<file path="src/rtl/sr_input_debouncer.sv">
// sr_input_debouncer: synchronizes and debounces two pushbuttons into clean SR latch inputs
// Ports:
//   clk              system clock, all state changes on its rising edge
//   rst              asynchronous active-high reset
//   S_raw, R_raw     raw, bouncing, clk-asynchronous pushbuttons
//   S, R             debounced stable levels driving the latch S/R inputs
//   S_pulse, R_pulse one-cycle pulses on a 0->1 level update; R wins if both rise together
//   conflict         registered S&R, flags the forbidden latch input, one cycle behind S/R
// Build option: define SRDB_SYNC3_EN for 3-flop synchronizer chains (one extra edge of latency).
module sr_input_debouncer #(
    parameter int DEBOUNCE_CYCLES = 4,
    parameter int CNT_W = 8
) (
    input  logic clk,
    input  logic rst,
    input  logic S_raw,
    input  logic R_raw,
    output logic S,
    output logic R,
    output logic S_pulse,
    output logic R_pulse,
    output logic conflict
);
`ifdef SRDB_SYNC3_EN
    localparam int SYNC_LEN = 3;
`else
    localparam int SYNC_LEN = 2;
`endif
    localparam logic [CNT_W-1:0] TERM = CNT_W'(DEBOUNCE_CYCLES - 1);
    logic [1:0] raw, lvl, rise;
    logic s_pulse_q, r_pulse_q, conflict_q;
    assign raw = {R_raw, S_raw};
    for (genvar c = 0; c < 2; c++) begin : g_ch
        logic [SYNC_LEN-1:0] sync_q;
        logic [CNT_W-1:0] cnt_q, cnt_d;
        logic lvl_q, lvl_d, mism, term;
        assign mism = sync_q[SYNC_LEN-1] ^ lvl_q;
        // terminal count reached while still mismatched: adopt the synchronized value
        assign term = mism && (cnt_q == TERM);
        assign cnt_d = (mism && !term) ? cnt_q + 1'b1 : '0;
        assign lvl_d = lvl_q ^ term;
        always_ff @(posedge clk or posedge rst) begin
            if (rst) begin
                sync_q <= '0;
                cnt_q  <= '0;
                lvl_q  <= 1'b0;
            end else begin
                sync_q <= {sync_q[SYNC_LEN-2:0], raw[c]};
                cnt_q  <= cnt_d;
                lvl_q  <= lvl_d;
            end
        end
        assign lvl[c]  = lvl_q;
        assign rise[c] = term & ~lvl_q;
    end
    always_ff @(posedge clk or posedge rst) begin
        if (rst) begin
            s_pulse_q  <= 1'b0;
            r_pulse_q  <= 1'b0;
            conflict_q <= 1'b0;
        end else begin
            s_pulse_q  <= rise[0] & ~rise[1];
            r_pulse_q  <= rise[1];
            conflict_q <= lvl[0] & lvl[1];
        end
    end
    assign S        = lvl[0];
    assign R        = lvl[1];
    assign S_pulse  = s_pulse_q;
    assign R_pulse  = r_pulse_q;
    assign conflict = conflict_q;
endmodule

</file>
<file path="config.mk">
export PLATFORM = ihp-sg13g2
export DESIGN_NAME = sr_input_debouncer
export DESIGN_NICKNAME = d
export VERILOG_FILES = /design/src/rtl/sr_input_debouncer.sv
export SDC_FILE = /design/constraint.sdc
export NUM_CORES = 1
export LEC_CHECK = 0
export BUFFER_PORTS_ARGS = -buffer_cell sg13g2_buf_2
export CORE_AREA = 24 24 92 95
export CTS_CLUSTER_DIAMETER = 150
export CTS_CLUSTER_SIZE = 8
export DETAILED_ROUTE_END_ITERATION = 10
export DIE_AREA = 0 0 116 119
export HOLD_SLACK_MARGIN = 0.05
export PLACE_DENSITY_LB_ADDON = 0.3
export SLEW_MARGIN = 15
export SYNTH_ARGS = -nofsm -noshare
export SYNTH_HDL_FRONTEND = slang
export SYNTH_SLANG_ARGS = --single-unit
</file>
<file path="constraint.sdc">
create_clock -name clk -period 1.3 [get_ports clk]
set_clock_uncertainty 0.05 [all_clocks]
set_input_delay 0.065 -clock clk [delete_from_list [all_inputs] [get_ports clk]]
set_output_delay 0.065 -clock clk [all_outputs]
set_load 0.05 [all_outputs]
</file>
# Yosys cells after proc, flatten, opt, wreduce, memory -nomap -nowiden
# Index checks and enable logic that the tools add are counted.
[op_classes]
muxes = 2
n_eq_ne = 2
n_bitwise = 11
n_reduce_logical = 6
n_addsub = 2
[ops]
columns = ["op", "count"]
rows = [
  ["$add 8x1->8 const B", 2],
  ["$eq 8x2->1 const B", 2],
  ["$mux 8", 2],
  ["$and 1x1->1", 4],
  ["$logic_and 1x1->1", 4],
  ["$xor 1x1->1", 4],
  ["$not 1->1", 3],
  ["$logic_not 1->1", 2],
]
[word_totals]
output_inout_bits = 5
reg_bits = 25
input_bits = 4

# Logic depth before layout (Yosys ltp)
# Gate-level depths: netlist of the first run.
[depth]
depth_word = 5
ltp_mapped = 4
depth_no_buf = 3

# Worst setup path after synthesis of the first run
# Ideal clock, no wire load.
[synth_timing]
path_type = "reg2reg"
start = "reg g_ch[0].cnt_q[1]"
end = "reg g_ch[0].cnt_q[7]"
setup_time_ns = 0.138
slack_ns = 0.384
required_time_ns = 1.112
path_stages_with_launch = 4
arrival_ns = 0.728
period_less_slack_ns = 0.916
path_cell_list = "dfrbpq_1 nand4_1 or3_1 a221oi_1"
[synth_between]
elab_chain_len = 5
[synth_lines]
columns = ["item", "line", "source"]
rows = [
  ["start: declaration", "35", "logic [CNT_W-1:0] cnt_q, cnt_d;"],
  ["start signal: assignment", "49", "cnt_q <= cnt_d;"],
  ["parallel branches: the longest is 4 deep, another holds $add 8x1->8", "--", ""],
  ["$mux 8 *", "40", "assign cnt_d = (mism && !term) ? cnt_q + 1'b1 : '0;"],
  ["named net g_ch[0].cnt_d[7]", "35", ""],
]
# Mark *: on every way through the listed nets, which the timed path passes.

# Final worst setup path of the first run
[layout_timing]
start = "reg g_ch[1].cnt_q[0]"
end = "reg g_ch[1].cnt_q[7]"
[layout_between]
elab_chain_len = 5
[layout_lines]
columns = ["item", "line"]
rows = [
  ["start: declaration", "35"],
  ["start signal: assignment", "49"],
  ["parallel branches: the longest is 4 deep, another holds $add 8x1->8", "--"],
  ["$mux 8 *", "40"],
  ["named net g_ch[1].cnt_d[7]", "35"],
]
# Marked as above.

==> results of run 1 <==
-- worst paths after layout --
path	to	slack, ns	cells after the start
max in group asynchronous	S_pulse$_DFF_PP0_	0.83	3
hold reg to reg	g_ch[0].sync_q[1]$_DFF_PP0_	0.16	0
min in group clk	g_ch[0].sync_q[1]$_DFF_PP0_	0.16	0
setup / recovery	g_ch[1].cnt_q[7]$_DFF_PP0_	0.27	3
hold / removal	g_ch[0].sync_q[1]$_DFF_PP0_	0.1	2
setup reg to reg	g_ch[1].cnt_q[7]$_DFF_PP0_	0.27	3
-- layout by cell type (no fill, tap or decap), drive strengths merged --
| master | Yosys | final |
|---|---|---|
| inv | 3 | 6 |
| nor4 | 2 | 2 |
| mux2 | 2 | 2 |
| or3 | 4 | 4 |
| dfrbpq | 25 | 25 |
| and2 | 3 | 3 |
| nand3b | 2 | 2 |
| a221oi | 4 | 4 |
| nand2b | 4 | 4 |
| xor2 | 4 | 4 |
| o21ai | 6 | 6 |
| a21oi | 2 | 2 |
| dlygate4sd3 | 0 | 2 |
| nand4 | 3 | 3 |
| or4 | 1 | 1 |
| or2 | 1 | 1 |
| buf | 2 | 17 |
| nand3 | 4 | 4 |
| and4 | 3 | 3 |
| nand2 | 4 | 4 |
| nor2 | 9 | 9 |
| xnor2 | 4 | 4 |
| nor3 | 4 | 4 |
-- where the power goes --
group	switching (W)	internal [W]	total, W
clock network	0.000154	0.0000842	0.000238
registers	0.0000926	0.00120	0.00129
logic	0.000192	0.000125	0.000317
total	0.000439	0.00141	0.00185
-- cell families (layout without fill, tap and decap cells) --
family | count (synthesis) | in the layout | synth area share [%]
AND/OR/NAND/NOR | 44 | 44 | 22.6
flip-flops | 25 | 25 | 61.6
AO/OA/AOI/OAI | 12 | 12 | 6.58
XOR/XNOR | 8 | 8 | 5.84
buffers and inverters | 5 | 25 | 1.55
multiplexers | 2 | 2 | 1.83
-- cell type report --
| class | instances | share of cell area (%) |
|---|---|---|
| Clock buffer | 5 | 2.09 |
| Clock inverter | 3 | 0.753 |
| Inverter | 3 | 0.753 |
| Multi-Input combinational cell | 66 | 33.7 |
| Sequential cell | 25 | 56.5 |
| Timing Repair Buffer | 14 | 6.19 |
-- per-stage QoR --
stage          total power (W)  hold slack, ns  area (sq um)
2_1_floorplan          0.00154          0.0472          1990
3_3_place_gp           0.00162           0.107          2070
3_5_place_dp           0.00162           0.106          2070
4_1_cts                0.00186          0.0860          2170
5_1_grt                0.00193          0.0879          2170
6_report               0.00185          0.0956          2170
-- worst reg2reg max path, stage delays in order (launching register included) --
cell	delay, ns
sg13g2_dfrbpq_1	0.25
sg13g2_nand4_1	0.25
sg13g2_or3_1	0.20
sg13g2_a221oi_1	0.14
-- metal layers --
metal   vias up  track usage, %  wire, microns
Metal1      402               -              -
Metal2      362            7.69           1400
Metal3        8            4.81           1300
Metal4        0               0             48
Metal5        -               0              0
-- flip-flops by register name, summed over array words and instances (netlist names) --
register	count
R_pulse	1
R	1
g_ch.sync_q	4
conflict	1
S_pulse	1
g_ch.cnt_q	16
S	1
-- timing repair --
item / in CTS / in global routing
resized for setup: 0 / 0
hold buffers: 2 / 0
hold endpoints to repair: 2 / 0
setup buffers: 0 / 0
==> qor.json, run 1 <==
{
  "run_status": "complete, no violations",
  "stdcell_count": 116,
  "grt_pass1_wl_mm": 4.67,
  "postLayoutCoreUtil_pct": 47.1,
  "tns_ns": 0,
  "final_nets": 119,
  "place.port_buffers": 8,
  "synth_fp_nets": 100,
  "maxSlewViolCount": 0,
  "synthTopCellsByCount": "sg13g2_dfrbpq_1, sg13g2_nor2_1, sg13g2_o21ai_1",
  "antenna_found_initial": 0,
  "reg2reg_from": "g_ch[1].cnt_q[0]$_DFF_PP0_",
  "cpLargestDelayFamily": "simple AND/OR/NAND/NOR gates",
  "final_layout_size_suffix_gt1_share_pct": 13.8,
  "peakVddDrop_uv": 4190,
  "setup_violators_final": 0,
  "total_via_count_after_detailed_routing": 772,
  "netlist_instances": 96,
  "area_growth_pct": 9.13,
  "clkLatencyLatePin_ns": 0.20,
  "die_h_microns": 119,
  "detail_route.iter0.violations": 66,
  "startpoint_class_of_the_critical_path": "register",
  "cp_slowest_cell": "sg13g2_dfrbpq_1",
  "start_util_pct": 43.1,
  "synth_sequential_area_ratio_pct": 61.6,
  "rows": 18,
  "timing_worst_slew_pin_value_ns": 0.243,
  "maxcap_viol_count": 0,
  "cp-end-kind": "register",
  "h-tree-depth": 2,
  "pre_cts_ws_ns": 0.305,
  "arrival_ns": 1.04,
  "syn_avg_cell_area_sq_um": 20.7,
  "worst-setup-path-type": "reg -> reg",
  "place.detailed.hpwl_mm": 2.00,
  "yosys_warnings": 1,
  "synthesis.area_sq_mm": 0.00199,
  "finalCriticalPeriod_ns": 1.03,
  "path_cells": "nand4_1 > or3_1 > a221oi_1",
  "max_clock_freq_mhz": 967,
  "clkSinkCount": 25,
  "fanout_violations": 0,
  "cp_slowest_stage_delay_ns": 0.25,
  "totalWireLength_mm": 2.75,
  "wl_per_cell_microns": 23.7,
  "most_numerous_cell_in_the_yosys_netlist": "sg13g2_dfrbpq_1",
  "synth_seq_cells": 25,
  "critPathRequiredTime_ns": 1.31,
  "well_taps": 0,
  "multi_input_area_sq_um": 731,
  "hold_viol_final": 0,
  "synth_cell_types": 25,
  "place.gp.congestion": 0.486,
  "groute.usage.overall_pct": 3.03,
  "floorplan.io_pins": 9,
  "drc_errors": 0,
  "p_per_area_mw_per_mm2": 852,
  "count_of_antenna_diodes_in_the_layout": 0,
  "grt_setup_unrepaired": "false",
  "critPathMaxFanout": 6,
  "vias_in_the_first_global_route": 803,
  "die-width_microns": 116,
  "design.core.area_sq_mm": 0.00460,
  "slew-limit-headroom_pct": 90.3,
  "cts.reportedPaths.clkPinSlew_ns": 0.07,
  "setup_slack_ns": 0.266,
  "tritoncts_clock_tree": "done",
  "fin_crit_sh_pct": 79.6,
  "vias_per_cell": 6.66,
  "cts.path.max_buffers": 2,
  "grt_max_degree": 9,
  "netlist.area_leader.share_pct": 61.6,
  "dominantRegCellSynth": "sg13g2_dfrbpq_1",
  "power_leakage_nw": 161,
  "die_area_sq_mm": 0.0138,
  "fill_cells": 264,
  "seq_cell_area_sq_mm": 0.00122,
  "synth_largest_area_cell": "sg13g2_dfrbpq_1",
  "grt_overflow_total": 0,
  "area_contributors_post_synth": "sg13g2_dfrbpq_1, sg13g2_nor2_1, sg13g2_a221oi_1, sg13g2_xnor2_1, sg13g2_xor2_1",
  "antenna_left": 0,
  "cts_inserted_buffers": 5,
  "crit_start": "g_ch[1].cnt_q[0]$_DFF_PP0_",
  "first_pass_iters": 4,
  "dp_cell_count": 106,
  "cts_root_buffer": "sg13g2_buf_2",
  "min-delay-path-class": "in -> async",
  "crit_buf_inv": 0
}
No activity file was read; power rests on OpenSTA's default activity.
==> run 2: changes to the inputs <==
--- a/config.mk
+++ b/config.mk
@@ -5,12 +5,13 @@
 export SDC_FILE = /design/constraint.sdc
 export NUM_CORES = 1
 export LEC_CHECK = 0
+export ABC_AREA = 1
 export BUFFER_PORTS_ARGS = -buffer_cell sg13g2_buf_2
-export CORE_AREA = 24 24 92 95
+export CORE_AREA = 24 24 91 94
 export CTS_CLUSTER_DIAMETER = 150
 export CTS_CLUSTER_SIZE = 8
 export DETAILED_ROUTE_END_ITERATION = 10
-export DIE_AREA = 0 0 116 119
+export DIE_AREA = 0 0 115 118
 export HOLD_SLACK_MARGIN = 0.05
 export PLACE_DENSITY_LB_ADDON = 0.3
 export SLEW_MARGIN = 15
==> constraint.sdc (replaced) <==
create_clock -name clk -period 0.9 [get_ports clk]
set_clock_uncertainty 0.05 [all_clocks]
set_input_delay 0.045 -clock clk [delete_from_list [all_inputs] [get_ports clk]]
set_output_delay 0.045 -clock clk [all_outputs]
set_load 0.05 [all_outputs]
==> run 2 against run 1 <==
Compared with the run above:
- the run now ends with negative setup slack unresolved
- largest power group unchanged
- global-route usage increased by 0.19 points
- non-clock buffer count increased by 28
- clock power increased by 45%
- sequential share of layout area decreased by 5.9 points
- routed wire length increased by 11%
- sequential power increased by 40%
- largest cell class unchanged
- synthesized area decreased by 3.9%
- die area decreased by 1.7%
- worst hold slack improved by 0.051 ns
==> qor.json, run 2 <==
{
  "synth_seq_cells": {"value": 25, "change": "unchanged"},
  "area_growth_pct": 28.0,
  "final_nets": {"value": 158, "change": "+33%"},
  "cp-end-kind": "register",
  "die_area": {"value": 0.0136, "unit": "sq mm", "change": "-1.7%"},
  "clkSinkCount": {"value": 25, "change": "unchanged"},
  "critPathMaxFanout": {"value": 3, "change": "-3"},
  "first_pass_iters": {"value": 4, "change": "unchanged"},
  "worst-setup-path-type": "reg -> reg",
  "fin_crit_sh": {"value": 108, "unit": "%", "change": "+29 points"},
  "largest_register_ffs": {"value": 16, "change": "unchanged"},
  "setup_violators_final": {"value": 7, "change": "+7"},
  "violations": "negative setup slack",
  "tns": {"value": -0.332, "unit": "ns", "change": "-0.332 ns"},
  "most_numerous_cell_in_the_yosys_netlist": "sg13g2_dfrbpq_1",
  "area_contributors_post_synth": "sg13g2_dfrbpq_1, sg13g2_nor2_1, sg13g2_nor3_1, sg13g2_inv_1, sg13g2_nand3_1",
  "floorplan.io_pins": {"value": 9, "change": "unchanged"},
  "setup_slack": {"value": -0.0736, "unit": "ns", "change": "-0.339 ns"},
  "synthTopCellsByCount": "sg13g2_dfrbpq_1, sg13g2_nor2_1, sg13g2_inv_1",
  "fill_cells": {"value": 238, "change": "-9.8%"},
  "final_design_area_no_fill": {"value": 0.00244, "unit": "sq mm", "change": "+13%"},
  "layout_commonest_cell": "sg13g2_buf_1",
  "count_of_antenna_diodes_in_the_layout": {"value": 0, "change": "unchanged"},
  "grt_setup_unrepaired": "true",
  "arrival": {"value": 1.02, "unit": "ns", "change": "-0.02 ns"},
  "tightest_hold_margin": {"value": 0.146, "unit": "ns", "change": "+0.0505 ns"},
  "stdcell_count": {"value": 155, "change": "+34%"},
  "netlist.area_leader.share": {"value": 64.2, "unit": "%", "change": "+2.5 points"},
  "place.port_buffers": {"value": 8, "change": "unchanged"},
  "min-delay-path-class": "reg -> reg",
  "drc_errors": {"value": 0, "change": "unchanged"},
  "grt_max_degree": {"value": 9, "change": "unchanged"},
  "wl_per_cell": {"value": 19.6, "unit": "microns", "change": "-17%"},
  "synth_fp_nets": {"value": 109, "change": "+9.0%"},
  "critPathRequiredTime": {"value": 0.95, "unit": "ns", "change": "-0.36 ns"},
  "run_status": "finished, violations left",
  "registers.top_by_ff_count": "g_ch.cnt_q",
  "groute.usage.overall": {"value": 3.22, "unit": "%", "change": "+0.19 points"},
  "slew-limit-headroom": {"value": 89.5, "unit": "%", "change": "-0.83 points"},
  "multi_input_area": {"value": 689, "unit": "sq um", "change": "-5.7%"},
  "synth_largest_area_cell": "sg13g2_dfrbpq_1",
  "peakVddDrop": {"value": 7160, "unit": "uV", "change": "+71%"},
  "placedInstanceArea": {"value": 0.00211, "unit": "sq mm", "change": "+1.8%"},
  "seq_cell_area": {"value": 0.00124, "unit": "sq mm", "change": "+0.89%"},
  "path_cells": "nand3_1 > nor3_2 > buf_1 > nand4_1 > nand2_1 > nor2b_2",
  "start_util": {"value": 44.5, "unit": "%", "change": "+1.4 points"},
  "cts_inserted_buffers": {"value": 5, "change": "unchanged"},
  "clkLatencyLatePin": {"value": 0.20, "unit": "ns", "change": "about the same"},
  "die-width": {"value": 115, "unit": "microns", "change": "-0.86%"},
  "cts.reportedPaths.clkPinSlew": {"value": 0.07, "unit": "ns", "change": "about the same"},
  "hold_viol_final": {"value": 0, "change": "unchanged"},
  "totalWireLength": {"value": 3.04, "unit": "mm", "change": "+11%"},
  "maxcap_viol_count": {"value": 0, "change": "unchanged"},
  "total_via_count_after_detailed_routing": {"value": 839, "change": "+8.7%"},
  "max_clock_freq": {"value": 1030, "unit": "MHz", "change": "+6.2%"},
  "cts.path.max_buffers": {"value": 2, "change": "unchanged"},
  "synthesis.area": {"value": 0.00191, "unit": "sq mm", "change": "-3.9%"},
  "cp_slowest_cell": "sg13g2_dfrbpq_2",
  "place.detailed.hpwl": {"value": 1.94, "unit": "mm", "change": "-3.1%"},
  "power_leakage": {"value": 128, "unit": "nW", "change": "-21%"},
  "antenna_found_initial": {"value": 0, "change": "unchanged"},
  "tritoncts_clock_tree": "done",
  "synth_sequential_area_ratio": {"value": 64.2, "unit": "%", "change": "+2.5 points"},
  "vias_in_the_first_global_route": {"value": 870, "change": "+8.3%"},
  "die_h": {"value": 118, "unit": "microns", "change": "-0.84%"},
  "netlist_instances": {"value": 105, "change": "+9.4%"},
  "well_taps": {"value": 0, "change": "unchanged"},
  "p_per_area": {"value": 1160, "unit": "mW/mm^2", "change": "+36%"},
  "cts_root_buffer": "sg13g2_buf_2",
  "grt_overflow_total": {"value": 0, "change": "unchanged"},
  "finalCriticalPeriod": {"value": 0.974, "unit": "ns", "change": "-0.0606 ns"},
  "maxSlewViolCount": {"value": 0, "change": "unchanged"},
  "dominantRegCellSynth": "sg13g2_dfrbpq_1",
  "antenna_left": {"value": 0, "change": "unchanged"},
  "h-tree-depth": {"value": 2, "change": "unchanged"},
  "fanout_violations": {"value": 0, "change": "unchanged"},
  "final_cell_mix": "sg13g2_buf_1, sg13g2_dfrbpq_1, sg13g2_inv_1, sg13g2_buf_2, sg13g2_nor2_1",
  "place.gp.congestion": {"value": 0.463, "change": "-4.8%"},
  "cp_slowest_stage_delay": {"value": 0.22, "unit": "ns", "change": "-0.03 ns"},
  "detail_route.iter0.violations": {"value": 44, "change": "-33%"},
  "yosys_warnings": {"value": 1, "change": "unchanged"},
  "grt_pass1_wl": {"value": 4.67, "unit": "mm", "change": "unchanged"},
  "final_layout_size_suffix_gt1_share": {"value": 30.3, "unit": "%", "change": "+17 points"},
  "timing_worst_slew_pin_value": {"value": 0.263, "unit": "ns", "change": "+0.0207 ns"},
  "design.core.area": {"value": 0.00429, "unit": "sq mm", "change": "-6.9%"},
  "startpoint_class_of_the_critical_path": "register",
  "synth_cell_types": {"value": 17, "change": "-32%"},
  "vias_per_cell": {"value": 5.41, "change": "-19%"},
  "rows": {"value": 17, "change": "-1"},
  "reg_top3": "g_ch.cnt_q (16), g_ch.sync_q (4)",
  "dp_cell_count": {"value": 131, "change": "+24%"},
  "syn_avg_cell_area": {"value": 18.2, "unit": "sq um", "change": "-12%"}
}
[run 2: power by group]
group | internal, W | total [W] | switching [W]
Sequential | 0.00174 | 0.00180 | 0.0000666
Clock | 0.000122 | 0.000346 | 0.000224
Combinational | 0.000268 | 0.000678 | 0.000410
[run 2: path summary, 6_finish.rpt]
check                                                  from                          end  slack (ns)  depth (start not counted)
worst max-delay path             g_ch[0].cnt_q[1]$_DFF_PP0_   g_ch[0].cnt_q[7]$_DFF_PP0_       -0.07                          6
worst min-delay path            g_ch[1].sync_q[0]$_DFF_PP0_  g_ch[1].sync_q[1]$_DFF_PP0_        0.15                          0
worst max register to register   g_ch[0].cnt_q[1]$_DFF_PP0_   g_ch[0].cnt_q[7]$_DFF_PP0_       -0.07                          6
worst min register to register  g_ch[1].sync_q[0]$_DFF_PP0_  g_ch[1].sync_q[1]$_DFF_PP0_        0.15                          0
max in group asynchronous                               rst  g_ch[0].sync_q[1]$_DFF_PP0_        0.09                          4
min in group asynchronous                               rst  g_ch[1].sync_q[1]$_DFF_PP0_        0.42                          3
[run 2: through the flow]
step | setup WS, ns | util, % | power, W
3_3_place_gp | -0.0285 | 49.3 | 0.00232
2_1_floorplan | 0.000429 | - | 0.00215
3_5_place_dp | -0.0686 | 49.3 | 0.00233
5_1_grt | -0.182 | 57.0 | 0.00297
6_report | -0.0736 | 57.0 | 0.00283
4_1_cts | -0.0373 | 53.6 | 0.00270
[run 2: final cells by class]
type	count	share of cell area (%)
inverters	15	3.64
clock inverters	3	0.668
clock buffers	5	1.86
repair buffers	42	15.1
flip-flops and latches	25	50.6
multi-input cells	65	28.2
[run 2: what timing repair did]
| action | CTS | global route |
|---|---|---|
| pin swaps | 3 | 10 |
| setup buffers | 5 | 11 |
| gates resized for setup | 10 | 20 |
| hold buffers | 3 | 0 |
| endpoints found under the hold margin | 4 | 0 |
| setup endpoints to repair | 12 | 17 |
[run 2: critical path: cells and delay by family, from the launching register on]
| family | cells | cell delay, ns |
|---|---|---|
| and+or+nand+nor | 5 | 0.49 |
| DFF | 1 | 0.22 |
| buffers and inverters | 1 | 0.10 |
[run 2: cell families after synthesis]
logic type / Yosys count / synth area share (%)
and+or+nand+nor: 59 / 27.7
DFF: 25 / 64.2
muxes: 1 / 0.951
xor gates and xnor gates: 2 / 1.52
AOI/OAI and AO/OA: 3 / 1.43
buffers and inverters: 15 / 4.28
[run 2: per-layer routing]
layer	routed length, microns	GRT usage, %
Metal3	1350	5.47
Metal2	1640	7.60
Metal4	54	0
Metal5	0	0
==> run 3: changes to the inputs <==
--- a/config.mk
+++ b/config.mk
@@ -14,6 +14,7 @@
 export DIE_AREA = 0 0 115 118
 export HOLD_SLACK_MARGIN = 0.05
 export PLACE_DENSITY_LB_ADDON = 0.3
+export SKIP_CTS_REPAIR_TIMING = 1
 export SLEW_MARGIN = 15
 export SYNTH_ARGS = -nofsm -noshare
 export SYNTH_HDL_FRONTEND = slang
==> run 3 against run 2 <==
Compared with the run above:
- cell count down 1.3%
- critical endpoint unchanged
- clock power about the same
- largest cell class unchanged
- cell area down 2.5%
- global-route usage down 0.27 points
- worst hold slack better by 0.00068 ns
- first-iteration DRC count down 2.3%
- critical path depth down 1
- the flow still finishes with violations (negative setup slack)
- combinational power down 5.0%
- sequential cell count unchanged
- via count down 0.83%
- routed wire length down 8.0%
- clock-buffer cell count unchanged
==> qor.json, run 3 (same netlist as run 2, synthesis figures left out) <==
{
  "final_layout_size_suffix_gt1_share": {"value": 24.8, "unit": "%", "change": "-5.5 points"},
  "endpoint": "g_ch[0].cnt_q[7]$_DFF_PP0_",
  "slew-limit-headroom": {"value": 90.9, "unit": "%", "change": "+1.5 points"},
  "grt_overflow_total": {"value": 0, "change": "unchanged"},
  "critPathMaxFanout": {"value": 3, "change": "unchanged"},
  "setup_slack": {"value": -0.0851, "unit": "ns", "change": "-0.0115 ns"},
  "max_clock_freq": {"value": 1020, "unit": "MHz", "change": "-1.2%"},
  "grt_setup_unrepaired": "true",
  "design.core.area": {"value": 0.00429, "unit": "sq mm", "change": "unchanged"},
  "clkLatencyLatePin": {"value": 0.20, "unit": "ns", "change": "about the same"},
  "reg2reg_from": "g_ch[0].cnt_q[1]$_DFF_PP0_",
  "fanout_violations": {"value": 0, "change": "unchanged"},
  "final_design_area_no_fill": {"value": 0.00238, "unit": "sq mm", "change": "-2.5%"},
  "share_seq_of_total_power": {"value": 64.5, "unit": "%", "change": "+0.7 points"},
  "power.share.clock": {"value": 12.4, "unit": "%", "change": "+0.2 points"},
  "cts_inserted_buffers": {"value": 5, "change": "unchanged"},
  "combPwrFrac": {"value": 23.1, "unit": "%", "change": "-0.9 points"},
  "maxcap_viol_count": {"value": 0, "change": "unchanged"},
  "worstReg2RegEnd": "g_ch[0].cnt_q[7]$_DFF_PP0_",
  "arrival": {"value": 1.02, "unit": "ns", "change": "about the same"},
  "first_pass_iters": {"value": 4, "change": "unchanged"},
  "cts.path.max_buffers": {"value": 2, "change": "unchanged"},
  "drc_errors": {"value": 0, "change": "unchanged"},
  "peakVddDrop": {"value": 5430, "unit": "uV", "change": "-24%"},
  "placedInstanceArea": {"value": 0.00211, "unit": "sq mm", "change": "unchanged"},
  "netSwitchingPower": {"value": 0.000665, "unit": "W", "change": "-5.1%"},
  "min-delay-path-class": "reg -> reg",
  "timing_worst_slew_pin_value": {"value": 0.227, "unit": "ns", "change": "-0.0364 ns"},
  "maxSlewViolCount": {"value": 0, "change": "unchanged"},
  "worst-setup-path-type": "reg -> reg",
  "place.port_buffers": {"value": 8, "change": "unchanged"},
  "grt_pass1_wl": {"value": 4.27, "unit": "mm", "change": "-8.6%"},
  "antenna_found_initial": {"value": 0, "change": "unchanged"},
  "final_cell_mix": "sg13g2_buf_1, sg13g2_dfrbpq_1, sg13g2_inv_1",
  "finalCriticalPeriod": {"value": 0.985, "unit": "ns", "change": "+0.0115 ns"},
  "startpoint_class_of_the_critical_path": "register",
  "detail_route.iter0.violations": {"value": 43, "change": "-2.3%"},
  "cts.reportedPaths.clkPinSlew": {"value": 0.07, "unit": "ns", "change": "about the same"},
  "floorplan.io_pins": {"value": 9, "change": "unchanged"},
  "clkSinkCount": {"value": 25, "change": "unchanged"},
  "area_growth_pct": 24.8,
  "total_via_count_after_detailed_routing": {"value": 832, "change": "-0.83%"},
  "count_of_antenna_diodes_in_the_layout": {"value": 0, "change": "unchanged"},
  "well_taps": {"value": 0, "change": "unchanged"},
  "place.detailed.hpwl": {"value": 1.94, "unit": "mm", "change": "unchanged"},
  "post-layout-total-power": {"value": 0.00279, "unit": "W", "change": "-1.4%"},
  "r2r.worst_path.cells": {"value": 5, "change": "-1"},
  "registers.top_by_ff_count": "g_ch.cnt_q",
  "tritoncts_clock_tree": "done",
  "power_leakage": {"value": 131, "unit": "nW", "change": "+2.2%"},
  "wl_per_cell": {"value": 18.3, "unit": "microns", "change": "-6.8%"},
  "cp-end-kind": "register",
  "place.gp.congestion": {"value": 0.463, "change": "unchanged"},
  "run_status": "finished, violations left",
  "hold_viol_final": {"value": 0, "change": "unchanged"},
  "tightest_hold_margin": {"value": 0.147, "unit": "ns", "change": "+0.000682 ns"},
  "cts_root_buffer": "sg13g2_buf_2",
  "totalWireLength": {"value": 2.79, "unit": "mm", "change": "-8.0%"},
  "die_h": {"value": 118, "unit": "microns", "change": "unchanged"},
  "layout_commonest_cell": "sg13g2_buf_1",
  "crit_start": "g_ch[0].cnt_q[1]$_DFF_PP0_",
  "rows": {"value": 17, "change": "unchanged"},
  "final_nets": {"value": 156, "change": "-1.3%"},
  "p_per_area": {"value": 1170, "unit": "mW/mm^2", "change": "+1.2%"},
  "p_int": {"value": 0.00212, "unit": "W", "change": "-0.15%"},
  "p_sw_share": {"value": 23.8, "unit": "%", "change": "-0.94 points"},
  "start_util": {"value": 44.5, "unit": "%", "change": "unchanged"},
  "reg_top3": "g_ch.cnt_q (16), g_ch.sync_q (4)",
  "vias_per_cell": {"value": 5.44, "change": "+0.46%"},
  "largest_register_ffs": {"value": 16, "change": "unchanged"},
  "die-width": {"value": 115, "unit": "microns", "change": "unchanged"},
  "vias_in_the_first_global_route": {"value": 819, "change": "-5.9%"},
  "fin_crit_sh": {"value": 109, "unit": "%", "change": "+1.3 points"},
  "violations": "negative setup slack",
  "reg2reg_slack": {"value": -0.09, "unit": "ns", "change": "about the same"},
  "postLayoutCoreUtil": {"value": 55.6, "unit": "%", "change": "-1.4 points"},
  "h-tree-depth": {"value": 2, "change": "unchanged"},
  "die_area": {"value": 0.0136, "unit": "sq mm", "change": "unchanged"},
  "groute.usage.overall": {"value": 2.95, "unit": "%", "change": "-0.27 points"},
  "grt_max_degree": {"value": 9, "change": "unchanged"},
  "antenna_left": {"value": 0, "change": "unchanged"},
  "critPathRequiredTime": {"value": 0.93, "unit": "ns", "change": "-0.02 ns"},
  "setup_violators_final": {"value": 9, "change": "+2"}
}
[run 3: cell types whose count changed in the layout (fill, tap and decap cells not counted)]
cell / previous run / this run
sg13g2_nand2_1: 4 / 5
sg13g2_nand2_2: 2 / 1
sg13g2_nor3_1: 6 / 10
sg13g2_nor3_2: 7 / 3
sg13g2_nor2_2: 8 / 6
sg13g2_inv_2: 1 / 2
sg13g2_buf_2: 16 / 14
sg13g2_nor2_1: 13 / 15
sg13g2_inv_4: 1 / 0
[run 3: routing by layer]
layer,wire [microns],global-route usage (%),vias up
Metal1,-,-,453
Metal2,1450,6.50,361
Metal3,1280,5.39,18
Metal4,64,0,0
Metal5,0,0,-
[run 3: per-stage QoR]
step	cells	setup TNS, ns	setup slack (ns)
final	153	-0.452	-0.0851
after global routing	153	-1.62	-0.184
after CTS	139	-0.510	-0.0815
after detailed placement	131	-0.279	-0.0686
after global placement	131	-0.104	-0.0285
after floorplan	105	0	0.000429
[run 3: worst min path at each step]
stage                                      startpoint                          end  slack, ns  cells after the start
after CTS                                       S_raw  g_ch[0].sync_q[0]$_DFF_PP0_      -0.13                      1
after global placement                          R_raw  g_ch[1].sync_q[0]$_DFF_PP0_       0.09                      1
final                     g_ch[1].sync_q[0]$_DFF_PP0_  g_ch[1].sync_q[1]$_DFF_PP0_       0.15                      0
after floorplan                                 S_raw  g_ch[0].sync_q[0]$_DFF_PP0_       0.03                      0
after global routing      g_ch[1].sync_q[0]$_DFF_PP0_  g_ch[1].sync_q[1]$_DFF_PP0_       0.15                      0
after detailed placement                        S_raw  g_ch[0].sync_q[0]$_DFF_PP0_       0.09                      1
[run 3: critical path: stages, from the launching register on]
cell and delay (ns):
sg13g2_dfrbpq_2 0.21, sg13g2_nand3_1 0.17, sg13g2_nor3_2 0.16, sg13g2_nand3_1 0.13
sg13g2_nand2b_1 0.06, sg13g2_nor2b_2 0.10
[run 3: cell type report]
| class | count | area [sq um] |
|---|---|---|
| fill | 237 | 1910 |
| sequential | 25 | 1240 |
| multi-input combinational | 65 | 650 |
| timing repair buffer | 40 | 350 |
| inverter | 15 | 85.3 |
| clock buffer | 5 | 45.4 |
| clock inverter | 3 | 16.3 |
[run 3: power by group through the flow]
stage	sequential, W	clock, W	combinational [W]
6_report	0.00180	0.000345	0.000644
5_1_grt	0.00181	0.000410	0.000715
4_1_cts	0.00178	0.000364	0.000518
3_5_place_dp	0.00182	0	0.000514
3_3_place_gp	0.00181	0	0.000516
2_1_floorplan	0.00192	0	0.000233
